File: src/rtl/shift_seq_pkg.sv
// Shared types and default constants for the shift sequencer.
package shift_seq_pkg;

   localparam int DEF_WIDTH     = 8;
   localparam bit DEF_MSB_FIRST = 1'b1;

   typedef enum logic [1:0] {
      IDLE  = 2'd0,
      SHIFT = 2'd1,
      DONE  = 2'd2
   } state_e;

endpackage

File: src/rtl/shift_bit_counter.sv
// Bit counter for one serial word. Counts enabled edges from zero.
// tc flags the edge that completes the word: the count is WIDTH-1 and
// the enable is active.
module shift_bit_counter
   import shift_seq_pkg::*;
#(
   parameter int WIDTH = DEF_WIDTH
) (
   input  logic clk,
   input  logic clear,
   input  logic en,
   output logic tc
);

   localparam int CW = $clog2(WIDTH + 1);
   localparam logic [CW-1:0] LAST = CW'(WIDTH - 1);

   logic [CW-1:0] count;

   // clear wins over enable; the owner stops enabling once WIDTH is reached
   always_ff @(posedge clk) begin
      if (clear)
         count <= '0;
      else if (en)
         count <= count + CW'(1);
   end

   assign tc = en && (count == LAST);

endmodule

File: src/rtl/shift_seq_ctrl.sv
// Serialiser/deserialiser sequencer. It loads a parallel word, shifts it
// out one bit per tick, and shifts ser_in in from the opposite end. The
// assembled word is then held on cap_data until the consumer accepts it.
module shift_seq_ctrl
   import shift_seq_pkg::*;
#(
   parameter int WIDTH     = DEF_WIDTH,
   parameter bit MSB_FIRST = DEF_MSB_FIRST
) (
   input  logic             clk,
   input  logic             reset,
   input  logic             load_valid,
   input  logic [WIDTH-1:0] load_data,
   output logic             load_ready,
   input  logic             tick,
   output logic             ser_out,
   output logic             ser_valid,
   input  logic             ser_in,
   output logic             cap_valid,
   output logic [WIDTH-1:0] cap_data,
   input  logic             cap_ready,
   output logic             busy
);

   state_e           state_q, state_d;
   logic [WIDTH-1:0] shreg, shreg_shifted;
   logic             load_fire, shift_en, cnt_tc;

   assign load_fire = (state_q == IDLE) && load_valid;
   assign shift_en  = (state_q == SHIFT) && tick;

   // Shift toward the output end and feed ser_in in at the other end.
   // A 1-bit word has no interior bits, so it is simply replaced.
   generate
      if (WIDTH == 1) begin : gen_w1
         assign shreg_shifted = ser_in;
      end else if (MSB_FIRST) begin : gen_msb
         assign shreg_shifted = {shreg[WIDTH-2:0], ser_in};
      end else begin : gen_lsb
         assign shreg_shifted = {ser_in, shreg[WIDTH-1:1]};
      end
   endgenerate

   // The output bit comes straight off the register end, so it is glitch-free.
   assign ser_out  = MSB_FIRST ? shreg[WIDTH-1] : shreg[0];
   assign cap_data = cap_valid ? shreg : '0;

   shift_bit_counter #(.WIDTH(WIDTH)) u_cnt (
      .clk   (clk),
      .clear (reset | load_fire),
      .en    (shift_en),
      .tc    (cnt_tc)
   );

   // State register; reset aborts any transfer in flight
   always_ff @(posedge clk) begin
      if (reset)
         state_q <= IDLE;
      else
         state_q <= state_d;
   end

   // Shift register: parallel load in IDLE, shift on tick in SHIFT
   always_ff @(posedge clk) begin
      if (reset)
         shreg <= '0;
      else if (load_fire)
         shreg <= load_data;
      else if (shift_en)
         shreg <= shreg_shifted;
   end

   // Next state and handshake outputs
   always_comb begin
      state_d    = state_q;
      load_ready = 1'b0;
      ser_valid  = 1'b0;
      cap_valid  = 1'b0;
      busy       = 1'b1;
      case (state_q)
         IDLE: begin
            load_ready = 1'b1;
            busy       = 1'b0;
            if (load_valid) state_d = SHIFT;
         end
         SHIFT: begin
            ser_valid = 1'b1;
            if (cnt_tc) state_d = DONE;
         end
         DONE: begin
            cap_valid = 1'b1;
            if (cap_ready) state_d = IDLE;
         end
         default: state_d = IDLE;
      endcase
   end

endmodule

File: config.mk
export PLATFORM = asap7
export DESIGN_NAME = shift_seq_ctrl
export DESIGN_NICKNAME = d
export VERILOG_FILES = /design/src/rtl/shift_seq_pkg.sv /design/src/rtl/shift_bit_counter.sv /design/src/rtl/shift_seq_ctrl.sv
export SDC_FILE = /design/constraint.sdc
export NUM_CORES = 1
export LEC_CHECK = 0
export ABC_AREA = 1
export ABC_CLOCK_PERIOD_IN_PS = 211
export BUFFER_PORTS_ARGS = -buffer_cell BUFx2_ASAP7_75t_R
export CORE_MARGIN = 0.5
export CORE_UTILIZATION = 47
export CORNER = TC
export DETAILED_ROUTE_END_ITERATION = 7
export GPL_TIMING_DRIVEN = 1
export MAX_ROUTING_LAYER = M5
export PLACE_DENSITY_LB_ADDON = 0.3
export SETUP_SLACK_MARGIN = 30.0
export SLEW_MARGIN = 40
export SYNTH_ARGS = -nofsm -noshare
export SYNTH_HDL_FRONTEND = slang
export SYNTH_SLANG_ARGS = --single-unit
File: constraint.sdc
# times in ps, capacitances in fF
create_clock -name clk -period 211 [get_ports clk]
set_input_delay 31.65 -clock clk [delete_from_list [all_inputs] [get_ports clk]]
set_output_delay 31.65 -clock clk [all_outputs]
set_load 1 [all_outputs]
# Word-level counts from Yosys, hierarchy flattened
# Cells that the tools add are included.
totals:
  reg_bits: 14
  input_bits: 14
  output_inout_bits: 13
  wordCells: 28
classes:
  n_addsub: 1
  n_eq_ne: 6
  mux: 11
  bitwise_logic: 1
  reduce_logical: 6
ops:
  columns: ["op", "count"]
  rows:
  - ["$mux 8", 3]
  - ["$mux 2", 3]
  - ["$ne 2x2->1 const B", 3]
  - ["$pmux 2 s3", 1]
  - ["$add 4x1->4 const B", 1]
  - ["$eq 4x3->1 const B", 1]
  - ["$mux 1", 4]
  - ["$logic_and 1x1->1", 3]
  - ["$reduce_and 3->1", 1]
  - ["$eq 2x1->1 const B", 1]
  - ["$eq 2x2->1 const B", 1]
  - ["$logic_not 2->1", 1]
  - ["$reduce_bool 2->1", 1]
  - ["$or 1x1->1", 1]

# Logic depth before layout (Yosys ltp)
# Gate-level depths: netlist (run 1).
depth:
  word_depth: 5
  mapped_depth: 6
  mapped_depth_nobuf: 6

# Modules after synthesis
# A second synthesis (run 1) with hierarchy kept.
hier_totals:
  cells_unflattened: 116
  hier_area_um2: 14.667
modules_own_cells:
  columns: ["mod", "n_inst", "cells_per_inst", "area_per_inst_um2", "seq_area_each_um2"]
  rows:
  - ["shift_seq_ctrl", 1, 91, 11.518, 2.916]
  - ["shift_bit_counter", 1, 25, 3.149, 1.166]

# Worst setup path after synthesis (run 1)
# No wires, ideal clock.
synth_path:
  path_kind: "reg-to-reg"
  start: "register state_q[0]"
  end: "register shreg[0]"
  setup_ps: 21.5
  arrival_time_ps: 183.2
  t_required_ps: 189.5
  slack_ps: 6.3
  stages_incl_launch_ff: 7
  path_buffers: 0
  cell_sequence: "DFFHQNx1 > INVx2 > NAND3x2 > INVx6 > NOR2x2 > NAND2x1 > AOI21x1"
synth_via:
  elab_chain_len: 3
synth_lines:
  columns: ["element", "line_no", "text"]
  rows:
  - ["start: declaration", "shift_seq_ctrl.sv:25", "state_e state_q, state_d;"]
  - ["start signal: assignment", "shift_seq_ctrl.sv:60", "state_q <= state_d;"]
  - ["$eq 2x1->1 or $logic_not 2->1 (tied branches)", "shift_seq_ctrl.sv:30, shift_seq_ctrl.sv:29", null]
  - ["$logic_and 1x1->1 (on tied branches)", "shift_seq_ctrl.sv:30, shift_seq_ctrl.sv:29", null]
  - ["$reduce_bool 2->1 (no line) or $mux 8 (tied branches)", null, null]
  - ["end signal: assignment", "shift_seq_ctrl.sv:68", "shreg <= load_data;"]
  - ["end signal: assignment", "shift_seq_ctrl.sv:70", "shreg <= shreg_shifted;"]
  - ["end: declaration", "shift_seq_ctrl.sv:26", "logic [WIDTH-1:0] shreg, shreg_shifted;"]
# Parallel ways exist; a longest one is shown, timed or not.
# A chain may end at the register's enable or synchronous reset.

# Final worst setup path (run 1)
layout_path:
  start: "register state_q[1]"
  end: "output port cap_valid"
layout_via:
  elab_chain_len: 2
layout_lines:
  columns: ["element", "line_no", "text"]
  rows:
  - ["$eq 2x2->1", "shift_seq_ctrl.sv:80", "case (state_q)"]
  - ["$mux 1", "shift_seq_ctrl.sv:80", null]
  - ["end: declaration", "shift_seq_ctrl.sv:19", "output logic cap_valid,"]
# Every way passes these cells.

==> metrics.md, run 1 <==
| Metric | Value |
|---|---|
| Status | `complete, but fails checks` |
| Failing checks | `negative setup slack` |
| Sink of the worst hold path | `shreg[4]` |
| Seq/Total Area, Yosys | `33.5%` |
| Crit path launch type | `flip-flop` |
| Hold wc startpoint | `load_data[4]` |
| Finished Core Util | `70.2%` |
| Main synth FF type | `DFFHQNx1` |
| Avg Cell Area, Syn | `0.127 sq um` |
| Largest net degree at the start of global routing | `13` |
| Slowest cell on crit path | `DFFHQNx2` |
| CP Data Required Time | `179 ps` |
| Crit path time final | `217 ps` |
| Setup CP Type | `flip-flop to primary output` |
| Worst Setup End Kind | `primary output` |
| Crit-path max FO | `4` |
| Reg2Reg Setup Slack | `1 ps` |
| Remaining Overflow, GRT | `0` |
| IO buf count | `26` |
| Synth cell count leaders | `14 x DFFHQNx1, 14 x INVx1, 12 x AOI21x1` |
| Synth-to-layout area growth | `40.7%` |
| Iter 0 DRT Violations | `17` |
| Slew HR | `81.9%` |
| Crit-path max cell delay | `72 ps` |
| RSZ-0062 raised after global routing | `true` |
| Core area | `24.4 sq um` |
| Power density over the cells | `9960 nW/um^2` |
| Share of cells above drive strength 1 | `43.6%` |
| DP Wirelength | `160 microns` |
| Root buf cell | `BUFx2` |
| Post-Syn Instances | `96` |
| CTS sink cnt | `14` |
| Pre-antenna DRT Iters | `2` |
| DR vias | `967` |
| Die height | `6.09 microns` |
| FF-to-FF path depth | `6` |
| Worst reg2reg path endpoint | `shreg[2]` |
| Total GRT Usage | `10.5%` |
| P_leak | `16.5 nW` |
| DIE AREA | `37.1 sq um` |
| N_diodes | `0` |
| Most common cell on crit path | `BUFx6f` |
| Initial Util | `49.9%` |
| Via density | `5.72` |
| Vias in the first global route | `922` |
| Peak Freq | `4610 MHz` |
| Cell Area, Synth | `12.2 sq um` |
| Cell variety after synth | `23` |
| Total power | `0.000171 W` |
| First-pass GRT wire length | `371 microns` |
| Detailed Route WL | `235 microns` |
| Worst R2R Start | `state_q[1]` |
| Worst hold path class | `primary input to flip-flop` |
| Fin crit share | `103%` |
| CTS buffer count | `3` |
| Htree depth | `1` |
| Final antenna-violating net count | `0` |
| CP Cell Sequence | `BUFx6f > BUFx6f > NOR2x2 > BUFx3` |
| Post-synth top area share | `33.5%` |
| WHS Path Cells | `3` |
| Worst-Skew Late Latency | `41 ps` |
| DIE WIDTH | `6.09 microns` |
| Slew @ Worst Pin | `57.8 ps` |
| CTS tree | `done` |
| Largest cells by area after synthesis | `DFFHQNx1 34%, AOI21x1 11%, AOI22x1 8.4%, NAND2x1 7.9%, AND3x1 6.5%` |
| GPL Wtd Cong | `0.518` |
| Crit path DAT | `185 ps` |
| DRC viols | `0` |
| Yosys reg bits | `14` |
| MaxCap Viol Count | `0` |
| Final std cells w/o fill | `169` |
| Reg clk slew, reported paths | `25 ps` |
| Cells after DPL | `159` |
| Final Hold Viols | `0` |
| Ys Warns | `1` |
| Max Clock Skew | `2.43 ps` |
| Yosys top cell by area | `DFFHQNx1` |
| Fin Setup TNS | `-53.1 ps` |
| Peak VDD IR | `4.51 mV` |
| Clock Tree Buf Depth | `2` |
| Final setup viols | `11` |
| Drt wl/cell | `1.39 microns` |
| Nets | `149` |
| Syn nets | `110` |
| # rows | `18` |
| Async set-reset flop share out of synthesis | `0%` |
| Fin worst setup slack | `-5.78 ps` |
| I/O Pins | `27` |
| Fillers | `125` |
| Fin. max-slew vios | `0` |
[layer usage]
layer | vias up | global-route usage, % | wire length [microns]
M3 | 58 | 16.0 | 116
M4 | 13 | 2.96 | 21
M1 | 389 | - | -
M7 | - | - | 0
M6 | 0 | - | 0
M2 | 507 | 18.5 | 90
M5 | 0 | 2.32 | 8
[power breakdown]
part	leakage, nW	internal [W]	switching [W]
combinational	13.2	0.0000212	0.0000265
clock	0.205	0.0000148	0.0000237
sequential	3.17	0.0000831	0.00000144
[worst max-delay path by stage]
stage / slack (ps) / end / cells after the start / startpoint
floorplan: 6 / shreg[0] / 6 / state_q[0]
global placement: -3 / u_cnt.count[2] / 4 / state_q[1]
detailed placement: -8 / u_cnt.count[2] / 4 / state_q[1]
CTS: -6 / cap_data[1] / 3 / state_q[1]
global route: -12 / cap_data[2] / 3 / state_q[1]
finish: -6 / cap_valid / 4 / state_q[1]
[kinds of logic (layout without fill, tap and decap cells)]
| logic type | count (synthesis) | count (layout) | share of synthesized area [%] |
|---|---|---|---|
| and+or+nand+nor | 35 | 35 | 29.0 |
| AOI/OAI and AO/OA | 25 | 25 | 25.6 |
| buffers and inverters | 21 | 58 | 10.5 |
| DFF | 14 | 14 | 33.5 |
| xor gates and xnor gates | 1 | 1 | 1.32 |
[timing repair]
action / in CTS / in global routing
hold buffers: 0 / 0
endpoints found under the setup margin: 26 / 26
pin swaps: 20 / 5
resized for setup: 21 / 6
setup buffers: 6 / 1
[worst max-delay path, delay by kind of cell, from the launching register on]
| kind | cells | cell delay [ps] |
|---|---|---|
| buffers and inverters | 3 | 62 |
| DFF | 1 | 72 |
| and+or+nand+nor | 1 | 9 |
[layout by cell type (no fill, tap or decap), drive strengths merged]
cell type / n
BUF: 41
INV: 17
DFFHQN: 14
AOI21: 12
NAND2: 11
AND3: 10
AOI22: 7
NOR2: 7
OAI21: 3
NAND3: 2
OR3: 2
AO21: 2
AND2: 1
AND4: 1
XOR2: 1
OR2: 1
AOI211: 1
[through the flow]
stage | area (sq um) | setup slack (ps) | hold slack [ps]
6_report | 17.1 | -5.78 | 11.7
5_1_grt | 17.1 | -11.8 | 9.65
4_1_cts | 16.7 | -5.95 | 11.2
3_5_place_dp | 15.1 | -7.64 | 59.5
3_3_place_gp | 15.1 | -3.22 | 58.7
2_1_floorplan | 12.2 | 6.28 | 40.2
[cell type report]
cell class | count | area [sq um] | share of cell area [%]
multi-input cells | 61 | 7.19 | 42.0
flip-flops and latches | 14 | 4.10 | 23.9
repair buffers | 38 | 3.66 | 21.4
well taps | 36 | 1.05 | 6.13
inverters | 17 | 0.919 | 5.36
clock buffers | 3 | 0.219 | 1.28
[flip-flops by register name, summed over array words and instances (netlist names)]
signal,count
shreg,8
u_cnt.count,4
state_q,2
Note: power is estimated with default switching activity, not from simulation.
==> run 2, diff against run 1 <==
- CORE_UTILIZATION: 47 -> 48
- CTS_CLUSTER_DIAMETER: default -> 50
- SKIP_LAST_GASP: default -> 1
- SYNTH_HIERARCHICAL: default -> 1
- SYNTH_MINIMUM_KEEP_SIZE: default -> 0
==> metrics.md, run 2 <==
| Metric | Value |
|---|---|
| Top reg by flops | `shreg` |
| Iter 0 DRT Violations | `8` |
| RSZ-0062 raised after global routing | `true` |
| Register area | `4.10 sq um` |
| Int Pwr | `0.000137 W` |
| N_diodes | `0` |
| Worst Setup End Kind | `primary output` |
| Seq/Total Area, Yosys | `27.8%` |
| Setup CP Type | `flip-flop to primary output` |
| Slew HR | `84.5%` |
| Nets | `182` |
| Commonest non-fill, non-tap cells in the layout | `26 x BUFx3, 18 x NOR2x1, 17 x BUFx2, 13 x DFFHQNx1` |
| CTS sink cnt | `14` |
| Post-synth top area share | `27.8%` |
| CTS buffer count | `3` |
| Max Clock Skew | `3.87 ps` |
| Sequential share of power | `42.6%` |
| CTS tree | `done` |
| Async set-reset flop share out of synthesis | `0%` |
| Pre-antenna DRT Iters | `2` |
| Hold wc startpoint | `cap_ready` |
| Avg Cell Area, Syn | `0.126 sq um` |
| MaxCap Viol Count | `0` |
| Slew @ Worst Pin | `49.6 ps` |
| Dpl ws | `1.14 ps` |
| Reg2Reg Setup Slack | `-8 ps` |
| Reg clk slew, reported paths | `29 ps` |
| Crit path launch type | `flip-flop` |
| Yosys top cell by area | `DFFHQNx1` |
| Crit path DAT | `198 ps` |
| Final setup viols | `24` |
| Clk pwr share | `25.7%` |
| Commonest non-fill, non-tap cell in the layout | `BUFx3` |
| WHS Path Cells | `3` |
| Peak Freq | `4350 MHz` |
| Cell Area, Synth | `14.7 sq um` |
| Fin. max-slew vios | `0` |
| Area occupied by multi-input gates | `9.37 sq um` |
| Initial Util | `49.8%` |
| Fillers | `144` |
| CP Data Required Time | `179 ps` |
| DR vias | `1116` |
| Largest cells by area after synthesis | `DFFHQNx1 28%, NOR2x1 12%, NAND3x1 9.8%, AOI21x1 9.5%, NAND3x2 6.0%` |
| Clock Tree Buf Depth | `2` |
| FF-to-FF path depth | `7` |
| Ys Warns | `33` |
| Share of cells above drive strength 1 | `50.3%` |
| Cell variety after synth | `24` |
| First-pass GRT wire length | `443 microns` |
| Vias in the first global route | `1089` |
| GPL Wtd Cong | `0.510` |
| Max reg flops | `8` |
| Worst reg2reg path endpoint | `state_q[0]` |
| P_leak | `23.0 nW` |
| Final Hold Viols | `0` |
| Count leader, synth | `NOR2x1` |
| Worst R2R Start | `state_q[1]` |
| Worst-Skew Late Latency | `45 ps` |
| # rows | `20` |
| DRC viols | `0` |
| Via density | `5.39` |
| Post-Syn Instances | `116` |
| Final antenna-violating net count | `0` |
| Htree depth | `1` |
| Syn nets | `130` |
| Fin worst setup slack | `-18.6 ps` |
| I/O Pins | `27` |
| Switching power | `0.0000647 W` |
| Remaining Overflow, GRT | `0` |
| Main synth FF type | `DFFHQNx1` |
| Core area | `29.5 sq um` |
| Fin Setup TNS | `-246 ps` |
| Crit path time final | `230 ps` |
| Drt wl/cell | `1.38 microns` |
| IO buf count | `26` |
| Power density over the cells | `9220 nW/um^2` |
| Synth-to-layout area growth | `49.0%` |
| Die height | `6.53 microns` |
| Sink of the worst hold path | `state_q[1]` |
| Root buf cell | `BUFx2` |
| Status | `complete, but fails checks` |
| Crit-path max FO | `5` |
| Yosys reg bits | `14` |
| Registers with the most flip-flops | `shreg: 8 flops, u_cnt/count: 4 flops, state_q: 2 flops` |
| Power share of the combinational group | `31.8%` |
| Largest net degree at the start of global routing | `17` |
| DIE WIDTH | `6.53 microns` |
| Failing checks | `negative setup slack` |
| Switching Share | `32.1%` |
| Detailed Route WL | `286 microns` |
| DIE AREA | `42.6 sq um` |
| Total power | `0.000202 W` |
| Total GRT Usage | `10.7%` |
| DP Wirelength | `188 microns` |
| Peak VDD IR | `4.26 mV` |
| Worst hold path class | `primary input to flip-flop` |
| Fin crit share | `109%` |
| Synth cell count leaders | `20 x NOR2x1, 16 x INVx1, 14 x DFFHQNx1` |
## run 2: cell types whose count changed in the layout (fill, tap and decap cells not counted), moves of 6 or more
cell,previous run,this run
AND4x1,1,7
AOI22x1,7,0
BUFx2,26,17
BUFx3,5,26
NAND2x1,10,3
NAND3x2,2,9
NOR2x1,4,18
## run 2: stage by stage
stage / cell area (sq um) / hold slack (ps) / utilization, % / std cells
CTS: 19.9 / 9.38 / 67.6 / 200
finish: 21.9 / 7.61 / 74.2 / 207
detailed placement: 18.2 / 55.8 / 61.9 / 188
global placement: 18.2 / 56.1 / 61.9 / 188
floorplan: 14.9 / 38.7 / - / 116
global route: 21.9 / 8.01 / 74.2 / 207
## run 2: final cells by class
cell class	count	area share, %
Sequential cell	14	18.7
Inverter	21	5.74
Clock buffer	4	1.53
Timing Repair inverter	1	0.534
Tap cell	40	5.34
Multi-Input combinational cell	74	42.9
Timing Repair Buffer	53	25.2
## run 2: logic make-up after synthesis
family | share of synthesized area (%)
AND/OR/NAND/NOR | 44.5
flip-flops | 27.8
AO/OA/AOI/OAI | 13.2
buffers and inverters | 14.4
## run 2: timing repair
action,4_1_cts,5_1_grt
hold buffers,0,0
endpoints found under the setup margin,26,26
gates resized for setup,22,24
setup buffers,8,5
cloned,0,2
pin swaps,5,19
## run 2: worst max path at each step
| stage | start | endpoint | slack (ps) |
|---|---|---|---|
| after CTS | state_q[0] | cap_data[7] | -16 |
| after detailed placement | state_q[1] | cap_data[0] | 1 |
| after global routing | state_q[1] | cap_data[0] | -26 |
| after global placement | state_q[1] | cap_data[0] | 2 |
| after floorplan | state_q[1] | state_q[0] | -41 |
| final | state_q[1] | cap_data[0] | -19 |
## run 2: power by group through the flow
stage	logic, W	registers, W	clock network [W]
floorplan	0.0000394	0.0000889	0
global placement	0.0000485	0.0000890	0
detailed placement	0.0000490	0.0000891	0
CTS	0.0000553	0.0000857	0.0000507
global route	0.0000667	0.0000860	0.0000548
finish	0.0000641	0.0000858	0.0000517
## run 2: worst max-delay path: stages, from the launching register on
cell      delay (ps)
DFFHQNx2          70
BUFx6f            29
INVx6             11
AND3x1            24
BUFx3             18
## run 2: per-layer routing
| metal | global-route usage, % | wire length [microns] | vias to the layer above | part of all wire (%) |
|---|---|---|---|---|
| M6 | - | 0 | 0 | 0 |
| M7 | - | 0 | - | 0 |
| M4 | 1.60 | 15 | 14 | 5.2 |
| M1 | - | - | 466 | - |
| M3 | 17.2 | 149 | 53 | 52 |
| M5 | 3.19 | 11 | 0 | 3.8 |
| M2 | 17.8 | 109 | 583 | 38 |
==> run 3, diff against run 2 <==
- CORE_UTILIZATION: 48 -> 47
- SYNTH_HIERARCHICAL: 1 -> default
- SYNTH_MINIMUM_KEEP_SIZE: 0 -> default
==> metrics.md, run 3 (synthesis results as in run 1) <==
| Metric | Value |
|---|---|
| Status | `complete, but fails checks` |
| Failing checks | `negative setup slack` |
| Largest net degree at the start of global routing | `13` |
| Switching power | `0.0000514 W` |
| Final antenna-violating net count | `0` |
| Remaining Overflow, GRT | `0` |
| Final setup viols | `11` |
| Iter 0 DRT Violations | `20` |
| Setup CP Type | `flip-flop to primary output` |
| N_diodes | `0` |
| Nets | `149` |
| Registers with the most flip-flops | `shreg: 8 flops, u_cnt.count: 4 flops, state_q: 2 flops` |
| Slew HR | `85.5%` |
| Crit path DAT | `185 ps` |
| Initial Util | `49.9%` |
| Synth-to-layout area growth | `39.5%` |
| Sequential share of power | `49.6%` |
| Peak VDD IR | `4.50 mV` |
| Register area | `4.10 sq um` |
| Clk pwr share | `22.5%` |
| Share of cells above drive strength 1 | `42.9%` |
| Root buf cell | `BUFx2` |
| Core area | `24.4 sq um` |
| Fin worst setup slack | `-5.81 ps` |
| Peak Freq | `4610 MHz` |
| Max Clock Skew | `2.66 ps` |
| Worst hold path class | `primary input to flip-flop` |
| Power share of the combinational group | `27.9%` |
| CTS buffer count | `3` |
| Reg clk slew, reported paths | `24 ps` |
| Hold buffer count at CTS | `0` |
| WL M3 | `116 microns` |
| Worst Setup End Kind | `primary output` |
| Worst R2R Start | `state_q[1]` |
| I/O Pins | `27` |
| Die height | `6.09 microns` |
| CTS sink cnt | `14` |
| GPL Wtd Cong | `0.518` |
| Max reg flops | `8` |
| Commonest non-fill, non-tap cell in the layout | `BUFx2` |
| Total GRT Usage | `10.5%` |
| Final Hold Viols | `0` |
| Crit path launch type | `flip-flop` |
| Detailed Route WL | `235 microns` |
| Htree depth | `1` |
| Fin. max-slew vios | `0` |
| RSZ-0062 raised after global routing | `true` |
| Fin Setup TNS | `-51.6 ps` |
| Commonest non-fill, non-tap cells in the layout | `26 x BUFx2, 13 x DFFHQNx1, 12 x INVx1, 12 x AOI21x1, 10 x NAND2x1` |
| First-pass GRT wire length | `371 microns` |
| Crit path time final | `217 ps` |
| Area occupied by multi-input gates | `7.06 sq um` |
| WHS | `12.0 ps` |
| Crit-path max FO | `4` |
| Routed length on M2 | `90 microns` |
| CTS tree | `done` |
| DR vias | `950` |
| DIE WIDTH | `6.09 microns` |
| Fillers | `131` |
| IO buf count | `26` |
| Worst-Skew Late Latency | `41 ps` |
| Clock Tree Buf Depth | `2` |
| CP Data Required Time | `179 ps` |
| Routed M4 length | `20 microns` |
| Top reg by flops | `shreg` |
| Pre-antenna DRT Iters | `2` |
| P_leak | `16.4 nW` |
| DIE AREA | `37.1 sq um` |
| Int Pwr | `0.000119 W` |
| CP Launch Point | `state_q[1]` |
| Power density over the cells | `10000 nW/um^2` |
| DRC viols | `0` |
| DP Wirelength | `160 microns` |
| MaxCap Viol Count | `0` |
| Vias in the first global route | `922` |
| Hold wc startpoint | `load_data[4]` |
| # rows | `18` |
| Via density | `5.62` |
| Switching Share | `30.1%` |
| Fin crit share | `103%` |
| Slew @ Worst Pin | `46.3 ps` |
| Drt wl/cell | `1.39 microns` |
[run 3: changes by cell type in the layout (fill, tap and decap cells not counted), sizes merged, moves of 5 or more]
| cell | before | now |
|---|---|---|
| NAND3 | 12 | 2 |
| AND4 | 7 | 1 |
| NAND2 | 4 | 11 |
| INV | 22 | 17 |
| AOI22 | 0 | 7 |
| NOR2 | 21 | 7 |
| BUF | 57 | 41 |
[run 3: per-stage QoR]
stage                     setup WS (ps)  area [sq um]  util (%)  instances  power (W)
after floorplan                    6.28          12.2         -         96   0.000117
after global placement            -3.22          15.1      61.9        159   0.000127
after detailed placement          -7.64          15.1      61.9        159   0.000127
after CTS                         -5.95          16.7      68.5        168   0.000169
after global routing              -11.8          17.0      69.6        169   0.000176
final                             -5.81          17.0      69.6        169   0.000170
[run 3: what timing repair did]
item                       4_1_cts  5_1_grt
setup buffers                    6        1
resized for setup               21        4
pin swaps                       20        5
setup endpoints to repair       26       26
[run 3: per-layer routing]
layer	vias to the layer above	GRT usage (%)	part of all wire, %
M7	-	-	0
M5	0	2.32	3.4
M3	56	16.0	49
M1	389	-	-
M2	492	18.5	38
M6	0	-	0
M4	13	2.96	8.5
[run 3: layout make-up]
type | count | area share, %
well taps | 36 | 6.18
inverters | 17 | 5.32
clock buffers | 3 | 1.29
repair buffers | 38 | 21.5
flip-flops and latches | 14 | 24.1
multi-input cells | 61 | 41.5
[run 3: power groups by stage]
stage	registers (W)	logic [W]	clock network, W
after CTS	0.0000845	0.0000460	0.0000390
after detailed placement	0.0000879	0.0000391	0
after global routing	0.0000847	0.0000495	0.0000416
after global placement	0.0000878	0.0000389	0
after floorplan	0.0000880	0.0000292	0
final	0.0000845	0.0000475	0.0000383
[run 3: path summary, 6_finish.rpt]
path                          to  slack [ps]  depth (start not counted)
setup / recovery       cap_valid          -6                          4
hold / removal          shreg[4]          12                          3
setup reg to reg        shreg[2]           2                          6
hold reg to reg   u_cnt.count[1]          62                          1
[run 3: worst max-delay path: stages (launching register included)]
cell and delay, ps:
DFFHQNx2 72, BUFx6f 27, BUFx6f 18, NOR2x2 9, BUFx3 17
